This design was run with modified .lib files in place of the original ASAP7 PDK's. Gate delays, capacitances and power were changed (see the excerpt below), so these are not the results of the original ASAP7. The PDK's .lef, .gds and wire RC files are unchanged.

==> config.mk <==
export PLATFORM = asap7
export DESIGN_NAME = digit_counter
export DESIGN_NICKNAME = d
export VERILOG_FILES = /design/src/rtl/digit_counter_pkg.sv /design/src/rtl/btn_sync_edge.sv /design/src/rtl/digit_counter.sv
export SDC_FILE = /design/constraint.sdc
export NUM_CORES = 1
export LEC_CHECK = 0
export BC_NLDM_LIB_FILES = /design/modified/asap7sc7p5t_AO_RVT_FF_nldm_211120.lib /design/modified/asap7sc7p5t_INVBUF_RVT_FF_nldm_220122.lib /design/modified/asap7sc7p5t_OA_RVT_FF_nldm_211120.lib /design/modified/asap7sc7p5t_SIMPLE_RVT_FF_nldm_211120.lib /design/modified/asap7sc7p5t_SEQ_RVT_FF_nldm_220123.lib
export BUFFER_PORTS_ARGS = -buffer_cell BUFx4_ASAP7_75t_R
export CORE_AREA = 1 1 9.7 9.9
export CORNER = BC
export DETAILED_ROUTE_END_ITERATION = 6
export DIE_AREA = 0 0 10.7 10.9
export GPL_TIMING_DRIVEN = 0
export PLACE_DENSITY = 0.69
export SLEW_MARGIN = 10
export SYNTH_ARGS = -nofsm -noshare
export SYNTH_HDL_FRONTEND = slang
export SYNTH_HIERARCHICAL = 1
export SYNTH_MINIMUM_KEEP_SIZE = 0
export SYNTH_SLANG_ARGS = --single-unit
==> constraint.sdc <==
# times in ps, capacitances in fF
create_clock -name clk -period 305 [get_ports clk]
set_clock_uncertainty 20 [all_clocks]
set_input_delay 61 -clock clk [delete_from_list [all_inputs] [get_ports clk]]
set_output_delay 61 -clock clk [all_outputs]
set_load 1 [all_outputs]
==> src/rtl/digit_counter_pkg.sv <==
// Shared types for the digit counter feeding the seven-segment decoder.
// Holds FSM encoding and the counter width.
package digit_counter_pkg;

    typedef enum logic {
        ST_STOP = 1'b0,
        ST_RUN  = 1'b1
    } state_t;

    localparam int COUNT_W = 8;

endpackage

==> src/rtl/btn_sync_edge.sv <==
// Two-flop synchroniser plus rising-edge detector for a push-button.
// The pulse is gated by ena so edges arriving while disabled are lost.
module btn_sync_edge (
    input  logic clk,
    input  logic rst_n,
    input  logic ena,
    input  logic btn,
    output logic rise
);

    logic s1;
    logic s2;
    logic s3;

    // History keeps tracking while disabled so a held button never
    // produces a late pulse once ena returns.
    always_ff @(posedge clk or negedge rst_n) begin
        if (!rst_n) begin
            s1 <= 1'b0;
            s2 <= 1'b0;
            s3 <= 1'b0;
        end else begin
            s1 <= btn;
            s2 <= s1;
            s3 <= s2;
        end
    end

    assign rise = ena & s2 & ~s3;

endmodule

==> src/rtl/digit_counter.sv <==
// Prescaled / single-step bounded up-down counter for the segment decoder.
// Count stays inside 0..MAX_VALUE; tick and wrap are registered pulses.
module digit_counter
    import digit_counter_pkg::*;
#(
    parameter int DIV       = 10_000_000,
    parameter int DIV_WIDTH = 24,
    parameter int MAX_VALUE = 9
) (
    input  logic               clk,
    input  logic               rst_n,
    input  logic               ena,
    input  logic               run,
    input  logic               up_dn,
    input  logic               load,
    input  logic [COUNT_W-1:0] load_value,
    input  logic               step,
    output logic [COUNT_W-1:0] counter,
    output logic               tick,
    output logic               wrap,
    output logic               running
);

    localparam logic [COUNT_W-1:0]   MAXV = COUNT_W'(MAX_VALUE);
    localparam logic [DIV_WIDTH-1:0] PTOP = DIV_WIDTH'(DIV - 1);

    state_t               state;
    state_t               state_nx;
    logic [DIV_WIDTH-1:0] presc;
    logic                 presc_top;
    logic                 step_rise;
    logic                 adv;
    logic                 load_en;
    logic [COUNT_W-1:0]   ld_val;
    logic [COUNT_W-1:0]   cnt_nx;
    logic                 wrap_nx;

    btn_sync_edge u_step (
        .clk   (clk),
        .rst_n (rst_n),
        .ena   (ena),
        .btn   (step),
        .rise  (step_rise)
    );

    always_ff @(posedge clk or negedge rst_n) begin
        if (!rst_n) begin
            state <= ST_STOP;
        end else begin
            state <= state_nx;
        end
    end

    always_comb begin
        state_nx = state;
        if (ena) begin
            state_nx = run ? ST_RUN : ST_STOP;
        end
    end

    assign running   = (state == ST_RUN);
    assign presc_top = (presc == PTOP);
    assign load_en   = ena & load;
    assign adv       = ena & (running ? presc_top : step_rise);
    assign ld_val    = (load_value > MAXV) ? MAXV : load_value;

    // Explicit bound compare before +/-1 keeps the count in range.
    always_comb begin
        cnt_nx  = counter;
        wrap_nx = 1'b0;
        if (up_dn) begin
            if (counter >= MAXV) begin
                cnt_nx  = '0;
                wrap_nx = 1'b1;
            end else begin
                cnt_nx = counter + COUNT_W'(1);
            end
        end else begin
            if (counter == '0) begin
                cnt_nx  = MAXV;
                wrap_nx = 1'b1;
            end else begin
                cnt_nx = counter - COUNT_W'(1);
            end
        end
    end

    always_ff @(posedge clk or negedge rst_n) begin
        if (!rst_n) begin
            presc <= '0;
        end else if (ena) begin
            if (load || (state_nx != state) || !running) begin
                presc <= '0;
            end else if (presc_top) begin
                presc <= '0;
            end else begin
                presc <= presc + DIV_WIDTH'(1);
            end
        end
    end

    always_ff @(posedge clk or negedge rst_n) begin
        if (!rst_n) begin
            counter <= '0;
            tick    <= 1'b0;
            wrap    <= 1'b0;
        end else if (load_en) begin
            counter <= ld_val;
            tick    <= 1'b0;
            wrap    <= 1'b0;
        end else if (adv) begin
            counter <= cnt_nx;
            tick    <= 1'b1;
            wrap    <= wrap_nx;
        end else begin
            tick <= 1'b0;
            wrap <= 1'b0;
        end
    end

endmodule

==> asap7_excerpts/config.mk <==
# Some lines of asap7/config.mk
# The design's config.mk overrides what is set with ?=.
export DONT_USE_CELLS          = *x1p*_ASAP7* *xp*_ASAP7*
export DONT_USE_CELLS          += SDF* ICG*
export MIN_ROUTING_LAYER       ?= M2
export MIN_CLK_ROUTING_LAYER   ?= M4
export MAX_ROUTING_LAYER       ?= M7
==> asap7_excerpts/tech.lef <==
# Some lines of asap7/lef/asap7_tech_1x_201209.lef
LAYER M2
  TYPE ROUTING ;
  DIRECTION HORIZONTAL ;
  WIDTH 0.018 ;
  PITCH 0.045 0.036 ;
END M2
LAYER M3
  TYPE ROUTING ;
  DIRECTION VERTICAL ;
  PITCH 0.036 ;
  WIDTH 0.018 ;
END M3
LAYER M4
  TYPE ROUTING ;
  DIRECTION HORIZONTAL ;
  PITCH 0.048 ;
  WIDTH 0.024 ;
END M4
LAYER M5
  TYPE ROUTING ;
  DIRECTION VERTICAL ;
  PITCH 0.048 ;
  WIDTH 0.024 ;
END M5
LAYER M6
  TYPE ROUTING ;
  DIRECTION HORIZONTAL ;
  PITCH 0.064 ;
  WIDTH 0.032 ;
END M6
LAYER M7
  TYPE ROUTING ;
  DIRECTION VERTICAL ;
  PITCH 0.064 ;
  WIDTH 0.032 ;
  TYPE ROUTING ;
  DIRECTION VERTICAL ;
END M7
# Some lines of asap7/lef/asap7sc7p5t_28_R_1x_220121a.lef
SITE asap7sc7p5t
  CLASS CORE ;
  SIZE 0.054 BY 0.270 ;
END asap7sc7p5t
==> asap7_excerpts/setRC.tcl <==
# Some lines of asap7/setRC.tcl
# kohm/um and fF/um, for estimates until the routed wires are extracted.
set_layer_rc -layer M2 -resistance 4.62311E-02 -capacitance 1.84542E-01
set_layer_rc -layer M3 -resistance 3.63251E-02 -capacitance 1.53955E-01
set_layer_rc -layer M4 -resistance 2.03083E-02 -capacitance 1.89434E-01
set_layer_rc -layer M5 -resistance 1.93005E-02 -capacitance 1.71593E-01
set_layer_rc -layer M6 -resistance 1.18619E-02 -capacitance 1.76146E-01
set_layer_rc -layer M7 -resistance 1.25311E-02 -capacitance 1.47030E-01
set_wire_rc -signal -resistance 3.23151E-02 -capacitance 1.73323E-01
set_wire_rc -clock -resistance 5.13971E-02 -capacitance 1.44549E-01
==> asap7_excerpts/modified/cells.lib <==
/* Modified .lib (not the original ASAP7 values) */
/* An excerpt, not the whole library; the values are the modified ones that the flow read. It holds,
   for a selection of cell families, the type with the most total area after synthesis of run 1.
   Some cells of the worst setup path after synthesis of run 1 are included. Some of that path's
   arcs have their delay table, with only the index points near the path's slews and loads. Further
   tables are examples, with their first few index points only. Units and nominal conditions, the
   same in each file, are given once. Other cells, attributes and tables are omitted. */
/* /design/modified/asap7sc7p5t_AO_RVT_FF_nldm_211120.lib (modified) */
library (asap7sc7p5t_AO_RVT_FF_nldm_211120) {
  delay_model : table_lookup;
  capacitive_load_unit (1,ff);
  leakage_power_unit : "1pW";
  time_unit : "1ps";
  voltage_unit : "1V";
  nom_voltage : 0.77;
  lu_table_template (delay_template_7x7_x1) {
    variable_1 : input_net_transition;
    variable_2 : total_output_net_capacitance;
  }
  cell (AO21x1_ASAP7_75t_R) {
    area : 0.08748;
    leakage_power () {
      value : 144.347;
    }
    pin (Y) {
      direction : output;
      function : "(A1 * A2) + (B)";
      timing () {
        related_pin : "A1";
        timing_sense : positive_unate;
        timing_type : combinational;
        cell_rise (delay_template_7x7_x1) {
          index_1 ("5, 10");
          index_2 ("0.72, 1.44, 2.88");
          values ( \
            "11.9363, 14.1383, 18.0824", \
            "12.7862, 14.9918, 18.9307" \
          );
        }
      }
    }
    pin (A1) {
      direction : input;
      capacitance : 0.607608;
    }
    pin (A2) {
      direction : input;
      capacitance : 0.62149;
    }
    pin (B) {
      direction : input;
      capacitance : 0.621774;
    }
  }
}
/* /design/modified/asap7sc7p5t_INVBUF_RVT_FF_nldm_220122.lib (modified) */
library (asap7sc7p5t_INVBUF_RVT_FF_nldm_211120) {
  lu_table_template (delay_template_7x7_x1) {
    variable_1 : input_net_transition;
    variable_2 : total_output_net_capacitance;
  }
  cell (BUFx2_ASAP7_75t_R) {
    area : 0.0729;
    leakage_power () {
      value : 200.051;
    }
    pin (Y) {
      direction : output;
      function : "A";
    }
    pin (A) {
      direction : input;
      capacitance : 0.421241;
    }
  }
  cell (BUFx6f_ASAP7_75t_R) {
    area : 0.1458;
    pin (Y) {
      direction : output;
      function : "A";
      timing () {
        related_pin : "A";
        timing_sense : positive_unate;
        timing_type : combinational;
        cell_fall (delay_template_7x7_x1) {
          index_1 ("5, 10, 20, 40");
          index_2 ("2.88, 5.76, 11.52");
          values ( \
            "15.394, 17.5468, 21.1645", \
            "17.6419, 19.779, 23.4234", \
            "21.7016, 23.8718, 27.4494", \
            "27.5282, 29.8188, 33.5623" \
          );
        }
      }
    }
    pin (A) {
      direction : input;
      capacitance : 0.973207;
    }
  }
  cell (INVx1_ASAP7_75t_R) {
    area : 0.04374;
    leakage_power () {
      value : 73.7126;
    }
    pin (Y) {
      direction : output;
      function : "!A";
      timing () {
        related_pin : "A";
        timing_sense : negative_unate;
        timing_type : combinational;
        cell_rise (delay_template_7x7_x1) {
          index_1 ("5, 10");
          index_2 ("0.72, 1.44");
          values ( \
            "6.33211, 8.73981", \
            "8.13408, 10.7901" \
          );
        }
      }
    }
    pin (A) {
      direction : input;
      capacitance : 0.50595;
    }
  }
}
/* /design/modified/asap7sc7p5t_OA_RVT_FF_nldm_211120.lib (modified) */
library (asap7sc7p5t_OA_RVT_FF_nldm_211120) {
  lu_table_template (delay_template_7x7_x1) {
    variable_1 : input_net_transition;
    variable_2 : total_output_net_capacitance;
  }
  cell (OAI21x1_ASAP7_75t_R) {
    area : 0.11664;
    leakage_power () {
      value : 112.637;
    }
    pin (Y) {
      direction : output;
      function : "(!A1 * !A2) + (!B)";
      timing () {
        related_pin : "A1";
        timing_sense : negative_unate;
        timing_type : combinational;
        cell_rise (delay_template_7x7_x1) {
          index_1 ("5, 10, 20");
          index_2 ("0.72, 1.44, 2.88");
          values ( \
            "6.63297, 8.29983, 11.5249", \
            "7.94268, 9.5834, 12.8183", \
            "10.1285, 12.1578, 15.623" \
          );
        }
      }
    }
    pin (A1) {
      direction : input;
      capacitance : 1.05333;
    }
    pin (A2) {
      direction : input;
      capacitance : 0.917082;
    }
    pin (B) {
      direction : input;
      capacitance : 1.17206;
    }
  }
}
/* /design/modified/asap7sc7p5t_SIMPLE_RVT_FF_nldm_211120.lib (modified) */
library (asap7sc7p5t_SIMPLE_RVT_FF_nldm_250407) {
  lu_table_template (delay_template_7x7) {
    variable_1 : input_net_transition;
    variable_2 : total_output_net_capacitance;
  }
  power_lut_template (power_template_7x7) {
    variable_1 : input_transition_time;
    variable_2 : total_output_net_capacitance;
  }
  cell (AND2x4_ASAP7_75t_R) {
    area : 0.1458;
    pin (Y) {
      direction : output;
      function : "(A * B)";
      timing () {
        related_pin : "B";
        timing_sense : positive_unate;
        timing_type : combinational;
        cell_rise (delay_template_7x7) {
          index_1 ("5, 10, 20, 40");
          index_2 ("2.88, 5.76");
          values ( \
            "15.0326, 17.7034", \
            "16.5917, 19.2583", \
            "19.3504, 22.0327", \
            "22.9361, 25.6558" \
          );
        }
      }
    }
    pin (A) {
      direction : input;
      capacitance : 0.868783;
    }
    pin (B) {
      direction : input;
      capacitance : 0.837221;
    }
  }
  cell (AND3x1_ASAP7_75t_R) {
    area : 0.08748;
    cell_leakage_power : 145.73;
    leakage_power () {
      value : 145.73;
    }
    pin (Y) {
      direction : output;
      function : "(A * B * C)";
      internal_power () {
        related_pin : "C";
        rise_power (power_template_7x7) {
          index_1 ("5, 10, 20");
          index_2 ("0.72, 1.44");
          values ( \
            "0.246245, 0.252932", \
            "0.238984, 0.245599", \
            "0.232247, 0.236575" \
          );
        }
      }
    }
    pin (A) {
      direction : input;
      capacitance : 0.503058;
    }
    pin (B) {
      direction : input;
      capacitance : 0.471584;
    }
    pin (C) {
      direction : input;
      capacitance : 0.496971;
    }
  }
  cell (NAND2x1_ASAP7_75t_R) {
    area : 0.08748;
    cell_leakage_power : 172.334;
    leakage_power () {
      value : 172.334;
    }
    pin (Y) {
      direction : output;
      function : "(!A) + (!B)";
      timing () {
        related_pin : "A";
        timing_sense : negative_unate;
        timing_type : combinational;
        cell_rise (delay_template_7x7) {
          index_1 ("5, 10, 20");
          index_2 ("0.72, 1.44");
          values ( \
            "10.2365, 12.8795", \
            "12.4001, 15.0588", \
            "16.2285, 19.392" \
          );
        }
      }
    }
    pin (A) {
      direction : input;
      capacitance : 0.895553;
    }
    pin (B) {
      direction : input;
      capacitance : 0.896856;
    }
  }
  cell (NOR3x1_ASAP7_75t_R) {
    area : 0.16038;
    cell_leakage_power : 97.4583;
    leakage_power () {
      value : 97.4583;
    }
    pin (Y) {
      direction : output;
      function : "(!A * !B * !C)";
      timing () {
        related_pin : "A";
        timing_sense : negative_unate;
        timing_type : combinational;
        cell_rise (delay_template_7x7) {
          index_1 ("5, 10, 20");
          index_2 ("0.72, 1.44");
          values ( \
            "6.22164, 8.13588", \
            "7.48525, 9.42513", \
            "9.0817, 11.6353" \
          );
        }
      }
    }
    pin (A) {
      direction : input;
      capacitance : 1.01901;
    }
    pin (B) {
      direction : input;
      capacitance : 0.991508;
    }
    pin (C) {
      direction : input;
      capacitance : 0.963612;
    }
  }
  cell (OR3x1_ASAP7_75t_R) {
    area : 0.08748;
    cell_leakage_power : 179.833;
    leakage_power () {
      value : 179.833;
    }
    pin (Y) {
      direction : output;
      function : "(A) + (B) + (C)";
    }
    pin (A) {
      direction : input;
      capacitance : 0.705991;
    }
    pin (B) {
      direction : input;
      capacitance : 0.662242;
    }
    pin (C) {
      direction : input;
      capacitance : 0.697969;
    }
  }
  cell (OR5x1_ASAP7_75t_R) {
    area : 0.11664;
    pin (Y) {
      direction : output;
      function : "(A) + (B) + (C) + (D) + (E)";
      timing () {
        related_pin : "E";
        timing_sense : positive_unate;
        timing_type : combinational;
        cell_fall (delay_template_7x7) {
          index_1 ("10, 20, 40");
          index_2 ("0.72, 1.44");
          values ( \
            "31.0501, 34.0907", \
            "32.4464, 35.4893", \
            "34.729, 37.7861" \
          );
        }
      }
    }
    pin (A) {
      direction : input;
      capacitance : 0.612727;
    }
    pin (B) {
      direction : input;
      capacitance : 0.564276;
    }
    pin (C) {
      direction : input;
      capacitance : 0.562112;
    }
    pin (D) {
      direction : input;
      capacitance : 0.56255;
    }
    pin (E) {
      direction : input;
      capacitance : 0.606581;
    }
  }
  cell (TIEHIx1_ASAP7_75t_R) {
    area : 0.04374;
    cell_leakage_power : 1.72104;
    leakage_power () {
      value : 1.72104;
    }
    pin (H) {
      direction : output;
      function : "1";
    }
  }
  cell (XOR2x2_ASAP7_75t_R) {
    area : 0.16038;
    cell_leakage_power : 266.547;
    leakage_power () {
      value : 266.547;
    }
    pin (Y) {
      direction : output;
      function : "(A * !B) + (!A * B)";
      timing () {
        related_pin : "B";
        timing_sense : non_unate;
        timing_type : combinational;
        cell_rise (delay_template_7x7) {
          index_1 ("10, 20");
          index_2 ("1.44, 2.88, 5.76");
          values ( \
            "35.295, 38.9447, 45.1568", \
            "39.4097, 43.0562, 49.2715" \
          );
        }
      }
      internal_power () {
        related_pin : "B";
        rise_power (power_template_7x7) {
          index_1 ("5, 10");
          index_2 ("1.44, 2.88");
          values ( \
            "0.853255, 0.862167", \
            "0.845176, 0.855888" \
          );
        }
      }
    }
    pin (A) {
      direction : input;
      capacitance : 0.846452;
    }
    pin (B) {
      direction : input;
      capacitance : 0.919479;
    }
  }
}
/* /design/modified/asap7sc7p5t_SEQ_RVT_FF_nldm_220123.lib (modified) */
library (asap7sc7p5t_SEQ_RVT_FF_nldm_220123) {
  lu_table_template (delay_template_7x7) {
    variable_1 : input_net_transition;
    variable_2 : total_output_net_capacitance;
  }
  power_lut_template (passive_power_template_7x1) {
    variable_1 : input_transition_time;
  }
  cell (DFFASRHQNx1_ASAP7_75t_R) {
    area : 0.37908;
    leakage_power () {
      value : 221.178;
    }
    pin (QN) {
      direction : output;
      function : "IQN";
      timing () {
        related_pin : "CLK";
        timing_sense : non_unate;
        timing_type : rising_edge;
        cell_fall (delay_template_7x7) {
          index_1 ("5, 10, 20");
          index_2 ("0.72, 1.44");
          values ( \
            "39.8094, 44.0804", \
            "41.4795, 45.7559", \
            "44.5339, 48.8036" \
          );
        }
      }
    }
    pin (CLK) {
      direction : input;
      capacitance : 0.508184;
      internal_power () {
        when : "(!D * !RESETN * !SETN * !QN)";
        rise_power (passive_power_template_7x1) {
          index_1 ("5, 10, 20");
          values ( \
            "0.190665, 0.187906, 0.185234" \
          );
        }
      }
    }
    pin (D) {
      direction : input;
      capacitance : 0.629663;
    }
    pin (RESETN) {
      direction : input;
      capacitance : 0.810938;
    }
    pin (SETN) {
      direction : input;
      capacitance : 1.1761;
    }
    ff (IQN,IQNN) {
      clear : "!SETN";
      clocked_on : "CLK";
      next_state : "!D";
      preset : "!RESETN";
    }
  }
}
Results with the modified .lib:
=== The excerpt's cells in the synthesized netlist of run 1 ===
{| class="wikitable"
|+ Cells by type
! cell type !! number !! area (µm²)
|-
| DFFASRHQNx1 || 38 || 14.405
|-
| AND3x1 || 19 || 1.662
|-
| XOR2x2 || 10 || 1.604
|-
| OAI21x1 || 12 || 1.400
|-
| OR3x1 || 16 || 1.400
|-
| AO21x1 || 10 || 0.875
|-
| NAND2x1 || 10 || 0.875
|-
| INVx1 || 19 || 0.831
|-
| BUFx2 || 9 || 0.656
|-
| OR5x1 || 5 || 0.583
|-
| NOR3x1 || 3 || 0.481
|-
| BUFx6f || 3 || 0.437
|-
| AND2x4 || 2 || 0.292
|-
| TIEHIx1 || 2 || 0.087
|-
| types not in the excerpt (23) || 67 || 7.334
|-
| total || 225 || 32.922
|}

=== Worst setup path after synthesis of run 1, arc by arc ===
OpenSTA, ideal clock, no wires.

* Kind: register to register
* Launch clock arrival: 0.0 ps

{| class="wikitable"
|+ Arcs
! cell type !! timing arc !! transitions !! input transition (ps) !! fanout !! load capacitance (fF) !! cell delay (ps) !! arrival at the output (ps)
|-
| DFFASRHQNx1 || CLK -> QN || rise -> fall || 0.0 || 1 || 0.97 || 39.6 || 39.6
|-
| BUFx6f || A -> Y || fall -> fall || 17.4 || 6 || 4.38 || 21.8 || 61.4
|-
| OR5x1 || D -> Y || fall -> fall || 9.8 || 2 || 1.29 || 33.0 || 94.4
|-
| OR5x1 || E -> Y || fall -> fall || 14.1 || 1 || 0.97 || 32.7 || 127.1
|-
| BUFx6f || A -> Y || fall -> fall || 12.2 || 7 || 5.27 || 20.3 || 147.4
|-
| OR4x1 || D -> Y || fall -> fall || 10.5 || 1 || 0.91 || 26.0 || 173.5
|-
| XOR2x2 || B -> Y || fall -> rise || 10.8 || 1 || 0.84 || 34.1 || 207.6
|-
| AND2x4 || B -> Y || rise -> rise || 10.3 || 1 || 0.63 || 14.6 || 222.2
|}

* Data arrival time: 222.2 ps
* Data required time: 269.1 ps
* Path slack: 46.9 ps

Results with the modified .lib:
==> impl_metrics.prom, run 1 <==
# TYPE chip_impl_metric gauge
chip_impl_metric{name="post-cts-setup-buffer-count",unit=""} 0
chip_impl_info{name="cts-root-buf",value="BUFx2"} 1
chip_impl_metric{name="timing.reg2reg.worst_path_depth",unit=""} 5
chip_impl_info{name="rsz_0062_raised_after_global_routing",value="false"} 1
chip_impl_metric{name="global_route.usage.total",unit="%"} 6.425
chip_impl_metric{name="finalSetupViolations",unit=""} 0
chip_impl_metric{name="area_growth_syn_to_layout",unit="%"} 20.73
chip_impl_metric{name="die_height",unit="um"} 10.90
chip_impl_metric{name="comb_power_share",unit="%"} 35.9
chip_impl_metric{name="sequentialPowerShare",unit="%"} 30.1
chip_impl_metric{name="clk-insertion-delay-late",unit="ps"} 53
chip_impl_metric{name="routed-via-count",unit=""} 2315
chip_impl_metric{name="crit_fanout",unit=""} 7
chip_impl_metric{name="totalPowerFinal",unit="uW"} 260.4
chip_impl_metric{name="power_frac_clock",unit="%"} 34.0
chip_impl_metric{name="switching_power",unit="uW"} 130.7
chip_impl_metric{name="drc",unit=""} 0
chip_impl_metric{name="worst_ir_drop_vdd",unit="mV"} 1.677
chip_impl_metric{name="cp_data_required_time",unit="ps"} 324
chip_impl_metric{name="portBuffers",unit=""} 24
chip_impl_metric{name="drv.max_cap_violation_count",unit=""} 0
chip_impl_metric{name="worst_hold_margin",unit="ps"} -4.775
chip_impl_metric{name="ys_seq_elements",unit=""} 38
chip_impl_metric{name="drt-wirelength-per-cell",unit="um"} 1.670
chip_impl_info{name="worst_setup_path_startpoint",value="presc[2]$_DFFE_PN0P_"} 1
chip_impl_metric{name="timing_max_transition_violations_final",unit=""} 0
chip_impl_metric{name="drtPass1Iterations",unit=""} 4
chip_impl_info{name="end_kind",value="flip-flop"} 1
chip_impl_metric{name="synth_seq_area_share",unit="%"} 43.76
chip_impl_metric{name="arrival",unit="ps"} 290
chip_impl_metric{name="synthDistinctLibCells",unit=""} 37
chip_impl_info{name="timing.critical_path.to",value="presc[18]$_DFFE_PN0P_"} 1
chip_impl_metric{name="antenna_violation_net_count_after_detailed_routing",unit=""} 0
chip_impl_metric{name="cts_buffers",unit=""} 5
chip_impl_info{name="critical_path.startpoint_type",value="flip-flop"} 1
chip_impl_metric{name="rows",unit=""} 32
chip_impl_metric{name="clock_tree.htree_level_count",unit=""} 2
chip_impl_metric{name="final_layout_size_suffix_gt1_share",unit="%"} 32.65
chip_impl_metric{name="gr-total-overflow",unit=""} 0
chip_impl_metric{name="transition_time_of_the_tightest_slew_check_pin",unit="ps"} 113.2
chip_impl_metric{name="grt_start_max_net_pins",unit=""} 39
chip_impl_metric{name="placed_cells_incl_taps",unit=""} 349
chip_impl_metric{name="swShare",unit="%"} 50.20
chip_impl_metric{name="synth_cells",unit=""} 225
chip_impl_metric{name="globalplace.congestion",unit=""} 0.5293
chip_impl_info{name="violated_checks",value="hold timing"} 1
chip_impl_metric{name="max_slew_margin",unit="%"} 64.63
chip_impl_info{name="outcome",value="finished with violations"} 1
chip_impl_metric{name="syn_avg_cell_area",unit="um2"} 0.1463
chip_impl_metric{name="clock_sinks",unit=""} 38
chip_impl_metric{name="n_antenna_cell",unit=""} 0
chip_impl_metric{name="first_pass_grt_wire_length",unit="um"} 978
chip_impl_metric{name="clkSlewWorstSetupHoldPaths",unit="ps"} 37
chip_impl_metric{name="detailedPlacementHpwl",unit="um"} 438
chip_impl_info{name="timing.rr.end",value="presc[18]$_DFFE_PN0P_"} 1
chip_impl_info{name="layout_common_cells",value="38 x DFFASRHQNx1, 38 x TIEHIx1, 24 x BUFx4"} 1
chip_impl_metric{name="final_hold_violating_endpoints",unit=""} 10
chip_impl_metric{name="total_leakage_power",unit="uW"} 0.03845
chip_impl_metric{name="design.die.area",unit="um2"} 116.6
chip_impl_metric{name="powerDensity",unit="mW/mm2"} 6552
chip_impl_info{name="setup.worst_path.class",value="flip-flop to flip-flop"} 1
chip_impl_metric{name="start_util",unit="%"} 44.10
chip_impl_metric{name="cts_resized",unit=""} 0
chip_impl_metric{name="detail_route.iter0.violations",unit=""} 75
chip_impl_metric{name="period_minus_ws_final",unit="ps"} 270.9
chip_impl_info{name="worst_r2r_startpoint",value="presc[2]$_DFFE_PN0P_"} 1
chip_impl_metric{name="m3_length",unit="um"} 290
chip_impl_metric{name="final-instance-count-excl-fill",unit=""} 358
chip_impl_info{name="clock_tree_from_tritoncts",value="built"} 1
chip_impl_metric{name="vias_per_cell",unit=""} 6.466
chip_impl_metric{name="io-pin-count",unit=""} 26
chip_impl_metric{name="grt_pass1_vias",unit=""} 2130
chip_impl_metric{name="setup.reg_to_reg.worst_slack",unit="ps"} 34
chip_impl_metric{name="cts_max_path_buffers",unit=""} 2
chip_impl_metric{name="timing.setup.tns",unit="ps"} 0
chip_impl_metric{name="power.internal",unit="uW"} 129.7
chip_impl_metric{name="route.layer.m2.wl",unit="um"} 242
chip_impl_metric{name="fillerInstances",unit=""} 385
chip_impl_metric{name="finalNetCount",unit=""} 308
chip_impl_metric{name="m4WireLength",unit="um"} 46
chip_impl_metric{name="wl",unit="um"} 598
chip_impl_metric{name="final.period_utilization",unit="%"} 88.82
chip_impl_metric{name="yosys_warnings",unit=""} 33
chip_impl_metric{name="timing.fmax",unit="GHz"} 3.692
chip_impl_metric{name="fp.coreArea",unit="um2"} 74.65
chip_impl_metric{name="holdBufCountCts",unit=""} 1
chip_impl_metric{name="die-width",unit="um"} 10.70
chip_impl_info{name="worst_hold_path_type",value="primary input to async pin"} 1
chip_impl_metric{name="mappedNetlistArea",unit="um2"} 32.92
final cells by class:
class                      count  area, um2  share of cell area (%)
tap                           64      1.866                   4.696
tie                           38      1.662                   4.182
timing repair buffer          25      2.522                   6.346
multi-input combinational    151      16.27                   40.94
clock inverter                 3     0.4957                   1.247
inverter                      21     0.9769                   2.458
buffer                        13      1.181                   2.971
sequential                    38      14.41                   36.24
clock buffer                   5     0.3645                  0.9171
per-stage QoR:
step / instance area [um2] / setup slack, ps / utilization, %
2_1_floorplan: 34.50 / 46.94 / -
3_3_place_gp: 38.81 / 36.27 / 51.99
3_5_place_dp: 38.81 / 35.82 / 51.99
4_1_cts: 39.75 / 34.43 / 53.24
5_1_grt: 39.75 / 30.34 / 53.24
6_report: 39.75 / 34.11 / 53.24
how the worst min path moves through the flow:
stage / start / slack [ps] / end / cells past startpoint
2_1_floorplan: u_step/s1$_DFF_PN0_ / 14 / u_step/s2$_DFF_PN0_ / 1
3_3_place_gp: u_step/s1$_DFF_PN0_ / 18 / u_step/s2$_DFF_PN0_ / 1
3_5_place_dp: u_step/s1$_DFF_PN0_ / 18 / u_step/s2$_DFF_PN0_ / 1
4_1_cts: rst_n / 2 / counter[3]$_DFFE_PN0P_ / 1
5_1_grt: rst_n / 2 / counter[3]$_DFFE_PN0P_ / 1
6_report: rst_n / -5 / counter[3]$_DFFE_PN0P_ / 1
critical path, cell delays in order (launching register included):
cell and delay [ps]:
DFFASRHQNx1 62, OR4x2 40, OR5x1 49, OR5x1 36, XOR2x2 34, AND2x2 16
registers in the layout (all words and copies together) (netlist names):
| register | flops |
|---|---|
| running | 1 |
| u_step/s2 | 1 |
| presc | 24 |
| u_step/s1 | 1 |
| wrap | 1 |
| u_step/s3 | 1 |
| tick | 1 |
| counter | 8 |
Yosys cell counts:
cell type / number / area share, %
AOI22x1: 1 / 0.44
AND2x4: 2 / 0.89
BUFx3: 1 / 0.27
OA22x2: 1 / 0.44
INVx4: 1 / 0.27
NOR3x1: 3 / 1.5
AO221x1: 1 / 0.44
AOI21x1: 3 / 1.1
OR2x2: 3 / 0.80
BUFx2: 9 / 2.0
XOR2x2: 10 / 4.9
OR3x1: 16 / 4.3
INVx2: 1 / 0.18
OA221x2: 1 / 0.71
OAI22x1: 1 / 0.44
AND5x1: 3 / 1.1
OA211x2: 4 / 1.4
OR4x2: 4 / 1.4
AO21x1: 10 / 2.7
XNOR2x2: 2 / 0.97
XNOR2x1: 1 / 0.53
OA21x2: 5 / 1.6
OAI21x1: 12 / 4.3
AO32x1: 2 / 0.71
AND3x1: 19 / 5.0
TIEHIx1: 2 / 0.27
OR4x1: 8 / 2.5
BUFx6f: 3 / 1.3
NOR2x1: 3 / 0.80
INVx1: 19 / 2.5
NAND2x1: 10 / 2.7
OR5x1: 5 / 1.8
AND2x2: 14 / 3.7
DFFASRHQNx1: 38 / 44
AND3x4: 1 / 0.62
AND4x1: 5 / 1.6
OR3x4: 1 / 0.40
per-layer routing:
layer,global-route usage (%),share of wire (%),vias up
M6,0,0,0
M4,1.736,7.7,22
M7,0,0,-
M2,15.76,40,1285
M1,-,-,889
M3,12.13,48,119
M5,1.911,3.0,0
power by group through the flow:
stage | logic (uW) | registers (uW) | clock network, uW
after floorplan | 70.8 | 79.4 | 0
after global placement | 92.6 | 80.4 | 0
after detailed placement | 93.3 | 80.4 | 0
after CTS | 93.7 | 78.3 | 90.2
after global routing | 99.1 | 79.1 | 94.0
final | 93.5 | 78.3 | 88.6
cell families (layout without fill, tap and decap cells):
| group | count (synthesis) | after routing | share of synthesized area (%) |
|---|---|---|---|
| AO/OA/AOI/OAI | 41 | 41 | 14.13 |
| buffers and inverters | 34 | 67 | 6.554 |
| AND/OR/NAND/NOR | 97 | 97 | 28.92 |
| other | 2 | 38 | 0.2657 |
| flip-flops | 38 | 38 | 43.76 |
| XOR/XNOR | 13 | 13 | 6.377 |
Note: power is estimated with default switching activity, not from simulation.
==> run 2, diff against run 1 <==
ABC_AREA = 0   (was default)
CORE_AREA = 1 1 9.8 10   (was 1 1 9.7 9.9)
DIE_AREA = 0 0 10.8 11   (was 0 0 10.7 10.9)
SYNTH_HIERARCHICAL = default   (was 1)
SYNTH_MINIMUM_KEEP_SIZE = default   (was 0)
Results with the modified .lib:
==> impl_metrics.prom, run 2 <==
# TYPE chip_impl_metric gauge
chip_impl_info{name="setup.worst_path.class",value="flip-flop to flip-flop"} 1
chip_impl_metric{name="crit_fanout",unit=""} 6
chip_impl_metric{name="fp.coreArea",unit="um2"} 77.94
chip_impl_metric{name="m3_length",unit="um"} 282
chip_impl_metric{name="n_antenna_cell",unit=""} 0
chip_impl_metric{name="synth_seq_area_share",unit="%"} 42.64
chip_impl_metric{name="post-cts-setup-buffer-count",unit=""} 0
chip_impl_metric{name="timing.setup.tns",unit="ps"} 0
chip_impl_metric{name="gr-total-overflow",unit=""} 0
chip_impl_metric{name="powerDensity",unit="mW/mm2"} 6992
chip_impl_metric{name="rows",unit=""} 33
chip_impl_info{name="worst_path_dominant_cell_family",value="simple AND/OR/NAND/NOR gates"} 1
chip_impl_metric{name="ys_async_sr_fraction",unit="%"} 100.0
chip_impl_metric{name="finalSetupViolations",unit=""} 0
chip_impl_metric{name="synth_cells",unit=""} 241
chip_impl_info{name="rsz_0062_raised_after_global_routing",value="false"} 1
chip_impl_metric{name="period_minus_ws_final",unit="ps"} 290.1
chip_impl_metric{name="final.period_utilization",unit="%"} 95.13
chip_impl_info{name="end_kind",value="flip-flop"} 1
chip_impl_info{name="top_register",value="presc"} 1
chip_impl_metric{name="total_leakage_power",unit="uW"} 0.03927
chip_impl_metric{name="drc",unit=""} 0
chip_impl_metric{name="cts_buffers",unit=""} 5
chip_impl_metric{name="io-pin-count",unit=""} 26
chip_impl_metric{name="clkSlewWorstSetupHoldPaths",unit="ps"} 31
chip_impl_metric{name="die_height",unit="um"} 11
chip_impl_metric{name="globalplace.congestion",unit=""} 0.5164
chip_impl_metric{name="finalNetCount",unit=""} 323
chip_impl_metric{name="cp_slowest_stage_delay",unit="ps"} 49
chip_impl_metric{name="antenna_violation_net_count_after_detailed_routing",unit=""} 0
chip_impl_metric{name="final_hold_violating_endpoints",unit=""} 0
chip_impl_info{name="outcome",value="complete, no violations"} 1
chip_impl_info{name="worst_hold_path_type",value="primary input to async pin"} 1
chip_impl_info{name="synth.largest_area_cell",value="DFFASRHQNx1"} 1
chip_impl_metric{name="timing.fmax",unit="GHz"} 3.447
chip_impl_metric{name="grt_pass1_vias",unit=""} 2153
chip_impl_metric{name="clk-insertion-delay-late",unit="ps"} 49
chip_impl_metric{name="die-width",unit="um"} 10.80
chip_impl_metric{name="yosys_warnings",unit=""} 1
chip_impl_metric{name="worst_hold_margin",unit="ps"} 5.920
chip_impl_metric{name="grt_start_max_net_pins",unit=""} 39
chip_impl_metric{name="vias_per_cell",unit=""} 6.335
chip_impl_metric{name="transition_time_of_the_tightest_slew_check_pin",unit="ps"} 87.97
chip_impl_metric{name="area_growth_syn_to_layout",unit="%"} 18.60
chip_impl_metric{name="route.layer.m2.wl",unit="um"} 237
chip_impl_metric{name="syn_avg_cell_area",unit="um2"} 0.1402
chip_impl_metric{name="timing_max_transition_violations_final",unit=""} 0
chip_impl_metric{name="fillerInstances",unit=""} 417
chip_impl_metric{name="clock_tree.htree_level_count",unit=""} 2
chip_impl_metric{name="setup.reg_to_reg.worst_slack",unit="ps"} 15
chip_impl_metric{name="largest_register_ff_count",unit=""} 24
chip_impl_metric{name="clock_sinks",unit=""} 38
chip_impl_metric{name="m4WireLength",unit="um"} 36
chip_impl_info{name="cts-root-buf",value="BUFx2"} 1
chip_impl_info{name="leading_post_synthesis_cells_by_cell_area",value="DFFASRHQNx1 43%, OR3x1 4.9%, AND3x1 4.7%"} 1
chip_impl_metric{name="synthDistinctLibCells",unit=""} 37
chip_impl_metric{name="start_util",unit="%"} 43.34
chip_impl_metric{name="portBuffers",unit=""} 22
chip_impl_metric{name="final_layout_size_suffix_gt1_share",unit="%"} 33.55
chip_impl_info{name="crit_path_top_delay_cell",value="DFFASRHQNx1"} 1
chip_impl_metric{name="detail_route.iter0.violations",unit=""} 60
chip_impl_metric{name="arrival",unit="ps"} 307
chip_impl_info{name="clock_tree_from_tritoncts",value="built"} 1
chip_impl_metric{name="ys_seq_elements",unit=""} 38
chip_impl_metric{name="routed-via-count",unit=""} 2363
chip_impl_info{name="post-synth-top-count-cell",value="DFFASRHQNx1"} 1
chip_impl_metric{name="cts_max_path_buffers",unit=""} 2
chip_impl_metric{name="drt-wirelength-per-cell",unit="um"} 1.550
chip_impl_metric{name="drtPass1Iterations",unit=""} 3
chip_impl_metric{name="wl",unit="um"} 578
chip_impl_metric{name="buf_inv_on_cp",unit=""} 1
chip_impl_metric{name="worst_ir_drop_vdd",unit="mV"} 1.887
chip_impl_info{name="layout_common_cells",value="38 x DFFASRHQNx1, 38 x TIEHIx1, 23 x INVx1"} 1
chip_impl_metric{name="max_slew_margin",unit="%"} 72.51
chip_impl_metric{name="global_route.usage.total",unit="%"} 6.387
chip_impl_metric{name="drv.max_cap_violation_count",unit=""} 0
chip_impl_info{name="crit_path_cell_trace",value="BUFx6f > OR4x1 > OR5x2 > OR2x6 > OR5x1 > XOR2x2 > AND2x4"} 1
chip_impl_metric{name="design.die.area",unit="um2"} 118.8
chip_impl_metric{name="detailedPlacementHpwl",unit="um"} 427.3
chip_impl_metric{name="first_pass_grt_wire_length",unit="um"} 992
chip_impl_info{name="largest_registers",value="presc x24, counter x8"} 1
chip_impl_info{name="synth_common_cells",value="38 x DFFASRHQNx1, 23 x INVx1, 19 x OR3x1"} 1
chip_impl_info{name="critical_path.startpoint_type",value="flip-flop"} 1
chip_impl_metric{name="mappedNetlistArea",unit="um2"} 33.78
chip_impl_info{name="synth-main-ff-cell",value="DFFASRHQNx1"} 1
chip_impl_metric{name="synth.top_cell.area_share",unit="%"} 42.64
chip_impl_metric{name="cp_data_required_time",unit="ps"} 322
## run 2: changes by cell type after synthesis, moves of 4 or more
cell | previous run | this run
BUFx2 | 9 | 13
INVx1 | 19 | 23
NAND2x1 | 10 | 16
OA21x2 | 5 | 11
OAI21x1 | 12 | 8
OR4x2 | 4 | 0
## run 2: cell families after synthesis
family | Yosys count | share of synthesized area, %
xor+xnor | 11 | 5.265
compound gates | 44 | 14.67
simple gates | 106 | 29.87
flops | 38 | 42.64
buf+inv | 41 | 7.423
other cells | 1 | 0.1295
## run 2: per-layer routing
metal	share of wire [%]	track usage, %	up-vias
M3	49	12.31	109
M4	6.2	1.716	25
M7	0	0	-
M5	3.6	1.994	0
M6	0	0	0
M2	41	15.32	1302
M1	-	-	927
## run 2: what timing repair did
action                                  4_1_cts  5_1_grt
endpoints found under the hold margin         1        0
hold buffers                                  1        0
resized for setup                             0        0
endpoints found under the setup margin        0        0
## run 2: area by class of cell
type                            count  area (um2)  area share (%)
Tie cell                           38       1.662           4.148
Tap cell                           66       1.925           4.803
Sequential cell                    38       14.41           35.95
Timing Repair Buffer               23       2.318           5.786
Clock buffer                        5      0.3645          0.9098
Buffer                             17       1.443           3.603
Multi-Input combinational cell    161       16.83           41.99
Inverter                           24       1.064           2.656
Clock inverter                      1     0.05832          0.1456
## run 2: final timing paths
path / start / end / cells past startpoint
max in group asynchronous: rst_n / counter[7]$_DFFE_PN0P_ / 1
min in group clk: run / running$_DFF_PN0_ / 2
setup / recovery: presc[1]$_DFFE_PN0P_ / presc[20]$_DFFE_PN0P_ / 7
setup reg to reg: presc[1]$_DFFE_PN0P_ / presc[20]$_DFFE_PN0P_ / 7
hold reg to reg: u_step.s2$_DFF_PN0_ / u_step.s3$_DFF_PN0_ / 1
hold / removal: rst_n / presc[0]$_DFFE_PN0P_ / 1
## run 2: report_power, final
| part | total, uW | internal, uW | switching [uW] |
|---|---|---|---|
| clock | 69.5 | 13.5 | 55.9 |
| combinational | 127 | 54.8 | 71.9 |
| sequential | 84.0 | 77.1 | 6.90 |
| total | 280 | 145 | 135 |
## run 2: through the flow
stage	area [um2]	worst slack [ps]	cells	total power, uW	util [%]
after floorplan	35.40	17.88	278	188.8	-
after global placement	39.57	7.216	366	212.3	50.77
after detailed placement	39.57	6.114	366	212.6	50.77
after CTS	40.07	13.75	373	283.5	51.40
after global routing	40.07	8.457	373	296.9	51.40
final	40.07	14.86	373	280.1	51.40
==> run 3, diff against run 2 <==
CORE_AREA = 1 1 11 11.2   (was 1 1 9.8 10)
DIE_AREA = 0 0 12 12.2   (was 0 0 10.8 11)
PLACE_DENSITY = 0.58   (was 0.69)
Results with the modified .lib:
==> impl_metrics.prom, run 3 (synthesis results as in run 2) <==
# TYPE chip_impl_metric gauge
chip_impl_info{name="cts-root-buf",value="BUFx2"} 1
chip_impl_metric{name="vias_per_cell",unit=""} 6.144
chip_impl_metric{name="drc",unit=""} 0
chip_impl_metric{name="fp.coreArea",unit="um2"} 99.26
chip_impl_metric{name="setup.reg_to_reg.worst_slack",unit="ps"} 14
chip_impl_metric{name="final.period_utilization",unit="%"} 95.38
chip_impl_metric{name="period_minus_ws_final",unit="ps"} 290.9
chip_impl_info{name="outcome",value="complete, no violations"} 1
chip_impl_metric{name="cp_slowest_stage_delay",unit="ps"} 50
chip_impl_metric{name="drt-wirelength-per-cell",unit="um"} 1.569
chip_impl_metric{name="final_layout_size_suffix_gt1_share",unit="%"} 33.98
chip_impl_info{name="top_register",value="presc"} 1
chip_impl_metric{name="finalSetupViolations",unit=""} 0
chip_impl_metric{name="post-cts-setup-buffer-count",unit=""} 0
chip_impl_metric{name="arrival",unit="ps"} 309
chip_impl_metric{name="cp_data_required_time",unit="ps"} 323
chip_impl_metric{name="max_slew_margin",unit="%"} 71.15
chip_impl_metric{name="gr-total-overflow",unit=""} 0
chip_impl_metric{name="sequentialPowerShare",unit="%"} 28.7
chip_impl_metric{name="detailedPlacementHpwl",unit="um"} 455
chip_impl_metric{name="timing.setup.tns",unit="ps"} 0
chip_impl_info{name="crit_path_top_delay_cell",value="DFFASRHQNx1"} 1
chip_impl_metric{name="antenna_violation_net_count_after_detailed_routing",unit=""} 0
chip_impl_info{name="worst_setup_path_startpoint",value="presc[0]$_DFFE_PN0P_"} 1
chip_impl_metric{name="die_height",unit="um"} 12.20
chip_impl_metric{name="global_route.usage.total",unit="%"} 5.181
chip_impl_metric{name="final_hold_violating_endpoints",unit=""} 0
chip_impl_metric{name="buf_inv_on_cp",unit=""} 1
chip_impl_metric{name="grt_start_max_net_pins",unit=""} 39
chip_impl_metric{name="globalplace.congestion",unit=""} 0.5146
chip_impl_metric{name="area_growth_syn_to_layout",unit="%"} 19.81
chip_impl_info{name="clock_tree_from_tritoncts",value="built"} 1
chip_impl_metric{name="grt_pass1_vias",unit=""} 2222
chip_impl_metric{name="clk-insertion-delay-late",unit="ps"} 51
chip_impl_info{name="worst_path_dominant_cell_family",value="simple AND/OR/NAND/NOR gates"} 1
chip_impl_metric{name="wl",unit="um"} 601
chip_impl_metric{name="detail_route.iter0.violations",unit=""} 42
chip_impl_info{name="worst_hold_path_type",value="primary input to async pin"} 1
chip_impl_info{name="crit_path_cell_trace",value="BUFx6f > OR4x1 > OR5x2 > OR2x6 > OR5x1 > XOR2x2 > AND2x4"} 1
chip_impl_metric{name="timing_max_transition_violations_final",unit=""} 0
chip_impl_metric{name="clock_sinks",unit=""} 38
chip_impl_metric{name="portBuffers",unit=""} 22
chip_impl_metric{name="transition_time_of_the_tightest_slew_check_pin",unit="ps"} 92.31
chip_impl_metric{name="comb_power_share",unit="%"} 43.6
chip_impl_metric{name="cts_buffers",unit=""} 5
chip_impl_metric{name="io-pin-count",unit=""} 26
chip_impl_info{name="layout_common_cells",value="38 x DFFASRHQNx1, 38 x TIEHIx1, 23 x INVx1"} 1
chip_impl_metric{name="worst_ir_drop_vdd",unit="mV"} 1.877
chip_impl_metric{name="switching_power",unit="uW"} 142.4
chip_impl_metric{name="power_frac_clock",unit="%"} 27.6
chip_impl_metric{name="routed-via-count",unit=""} 2353
chip_impl_metric{name="die-width",unit="um"} 12
chip_impl_metric{name="fillerInstances",unit=""} 533
chip_impl_metric{name="drv.max_cap_violation_count",unit=""} 0
chip_impl_metric{name="crit_fanout",unit=""} 8
chip_impl_metric{name="cts_max_path_buffers",unit=""} 2
chip_impl_metric{name="clkSlewWorstSetupHoldPaths",unit="ps"} 36
chip_impl_metric{name="start_util",unit="%"} 34.03
chip_impl_metric{name="first_pass_grt_wire_length",unit="um"} 1007
chip_impl_metric{name="clock_tree.htree_level_count",unit=""} 2
chip_impl_info{name="worst_r2r_startpoint",value="presc[0]$_DFFE_PN0P_"} 1
chip_impl_metric{name="holdBufCountCts",unit=""} 1
chip_impl_metric{name="largest_register_ff_count",unit=""} 24
chip_impl_metric{name="n_antenna_cell",unit=""} 0
chip_impl_metric{name="total_leakage_power",unit="uW"} 0.03957
chip_impl_info{name="end_kind",value="flip-flop"} 1
chip_impl_metric{name="swShare",unit="%"} 48.79
chip_impl_info{name="rsz_0062_raised_after_global_routing",value="false"} 1
chip_impl_metric{name="design.die.area",unit="um2"} 146.4
chip_impl_info{name="critical_path.startpoint_type",value="flip-flop"} 1
chip_impl_info{name="largest_registers",value="presc x24, counter x8"} 1
chip_impl_metric{name="worst_hold_margin",unit="ps"} 3.738
chip_impl_metric{name="power.internal",unit="uW"} 149.4
chip_impl_metric{name="finalNetCount",unit=""} 323
chip_impl_info{name="setup.worst_path.class",value="flip-flop to flip-flop"} 1
chip_impl_metric{name="totalPowerFinal",unit="uW"} 291.8
chip_impl_metric{name="drtPass1Iterations",unit=""} 4
chip_impl_metric{name="powerDensity",unit="mW/mm2"} 7209
chip_impl_metric{name="cts_resized",unit=""} 0
chip_impl_metric{name="rows",unit=""} 37
chip_impl_metric{name="timing.fmax",unit="GHz"} 3.437
-- run 3: cell type report --
class	count	area [um2]	area share, %
clock buffers	5	0.3645	0.9006
inverters	24	1.064	2.630
tie cells	38	1.662	4.107
multi-input cells	161	16.83	41.57
plain buffers	17	1.443	3.566
repair buffers	23	2.318	5.728
well taps	74	2.158	5.331
clock inverters	3	0.2333	0.5764
flip-flops and latches	38	14.41	35.59
-- run 3: power groups by stage --
stage,registers (uW),clock network [uW],logic (uW)
3_3_place_gp,86.1,0,127
3_5_place_dp,86.2,0,127
2_1_floorplan,85.2,0,104
5_1_grt,84.7,88.5,136
6_report,83.9,80.7,127
4_1_cts,84.1,84.3,128
-- run 3: path summary, 6_finish.rpt --
check,cells past startpoint,to
setup / recovery,7,presc[20]$_DFFE_PN0P_
hold / removal,1,presc[22]$_DFFE_PN0P_
setup reg to reg,7,presc[20]$_DFFE_PN0P_
hold reg to reg,1,u_step.s2$_DFF_PN0_
max in group asynchronous,1,wrap$_DFF_PN0_
min in group clk,2,u_step.s1$_DFF_PN0_
-- run 3: per-stage QoR --
stage                     cell area, um2  std cells  util, %  worst slack [ps]
after detailed placement           39.80        374    40.10             6.009
after floorplan                    35.40        278        -             17.88
after CTS                          40.47        383    40.78             14.11
final                              40.47        383    40.78             14.08
after global placement             39.80        374    40.10             6.894
after global routing               40.47        383    40.78             8.567
-- run 3: metal layers --
layer  share of wire [%]  GRT usage [%]  wire [um]  vias up
M7                     0              0          0        -
M6                     0              0          0        0
M5                   2.8          1.658         17        0
M4                   7.3          1.738         44       16
M3                    48          10.19        287       89
M2                    42          11.79        251     1318
M1                     -              -          -      930
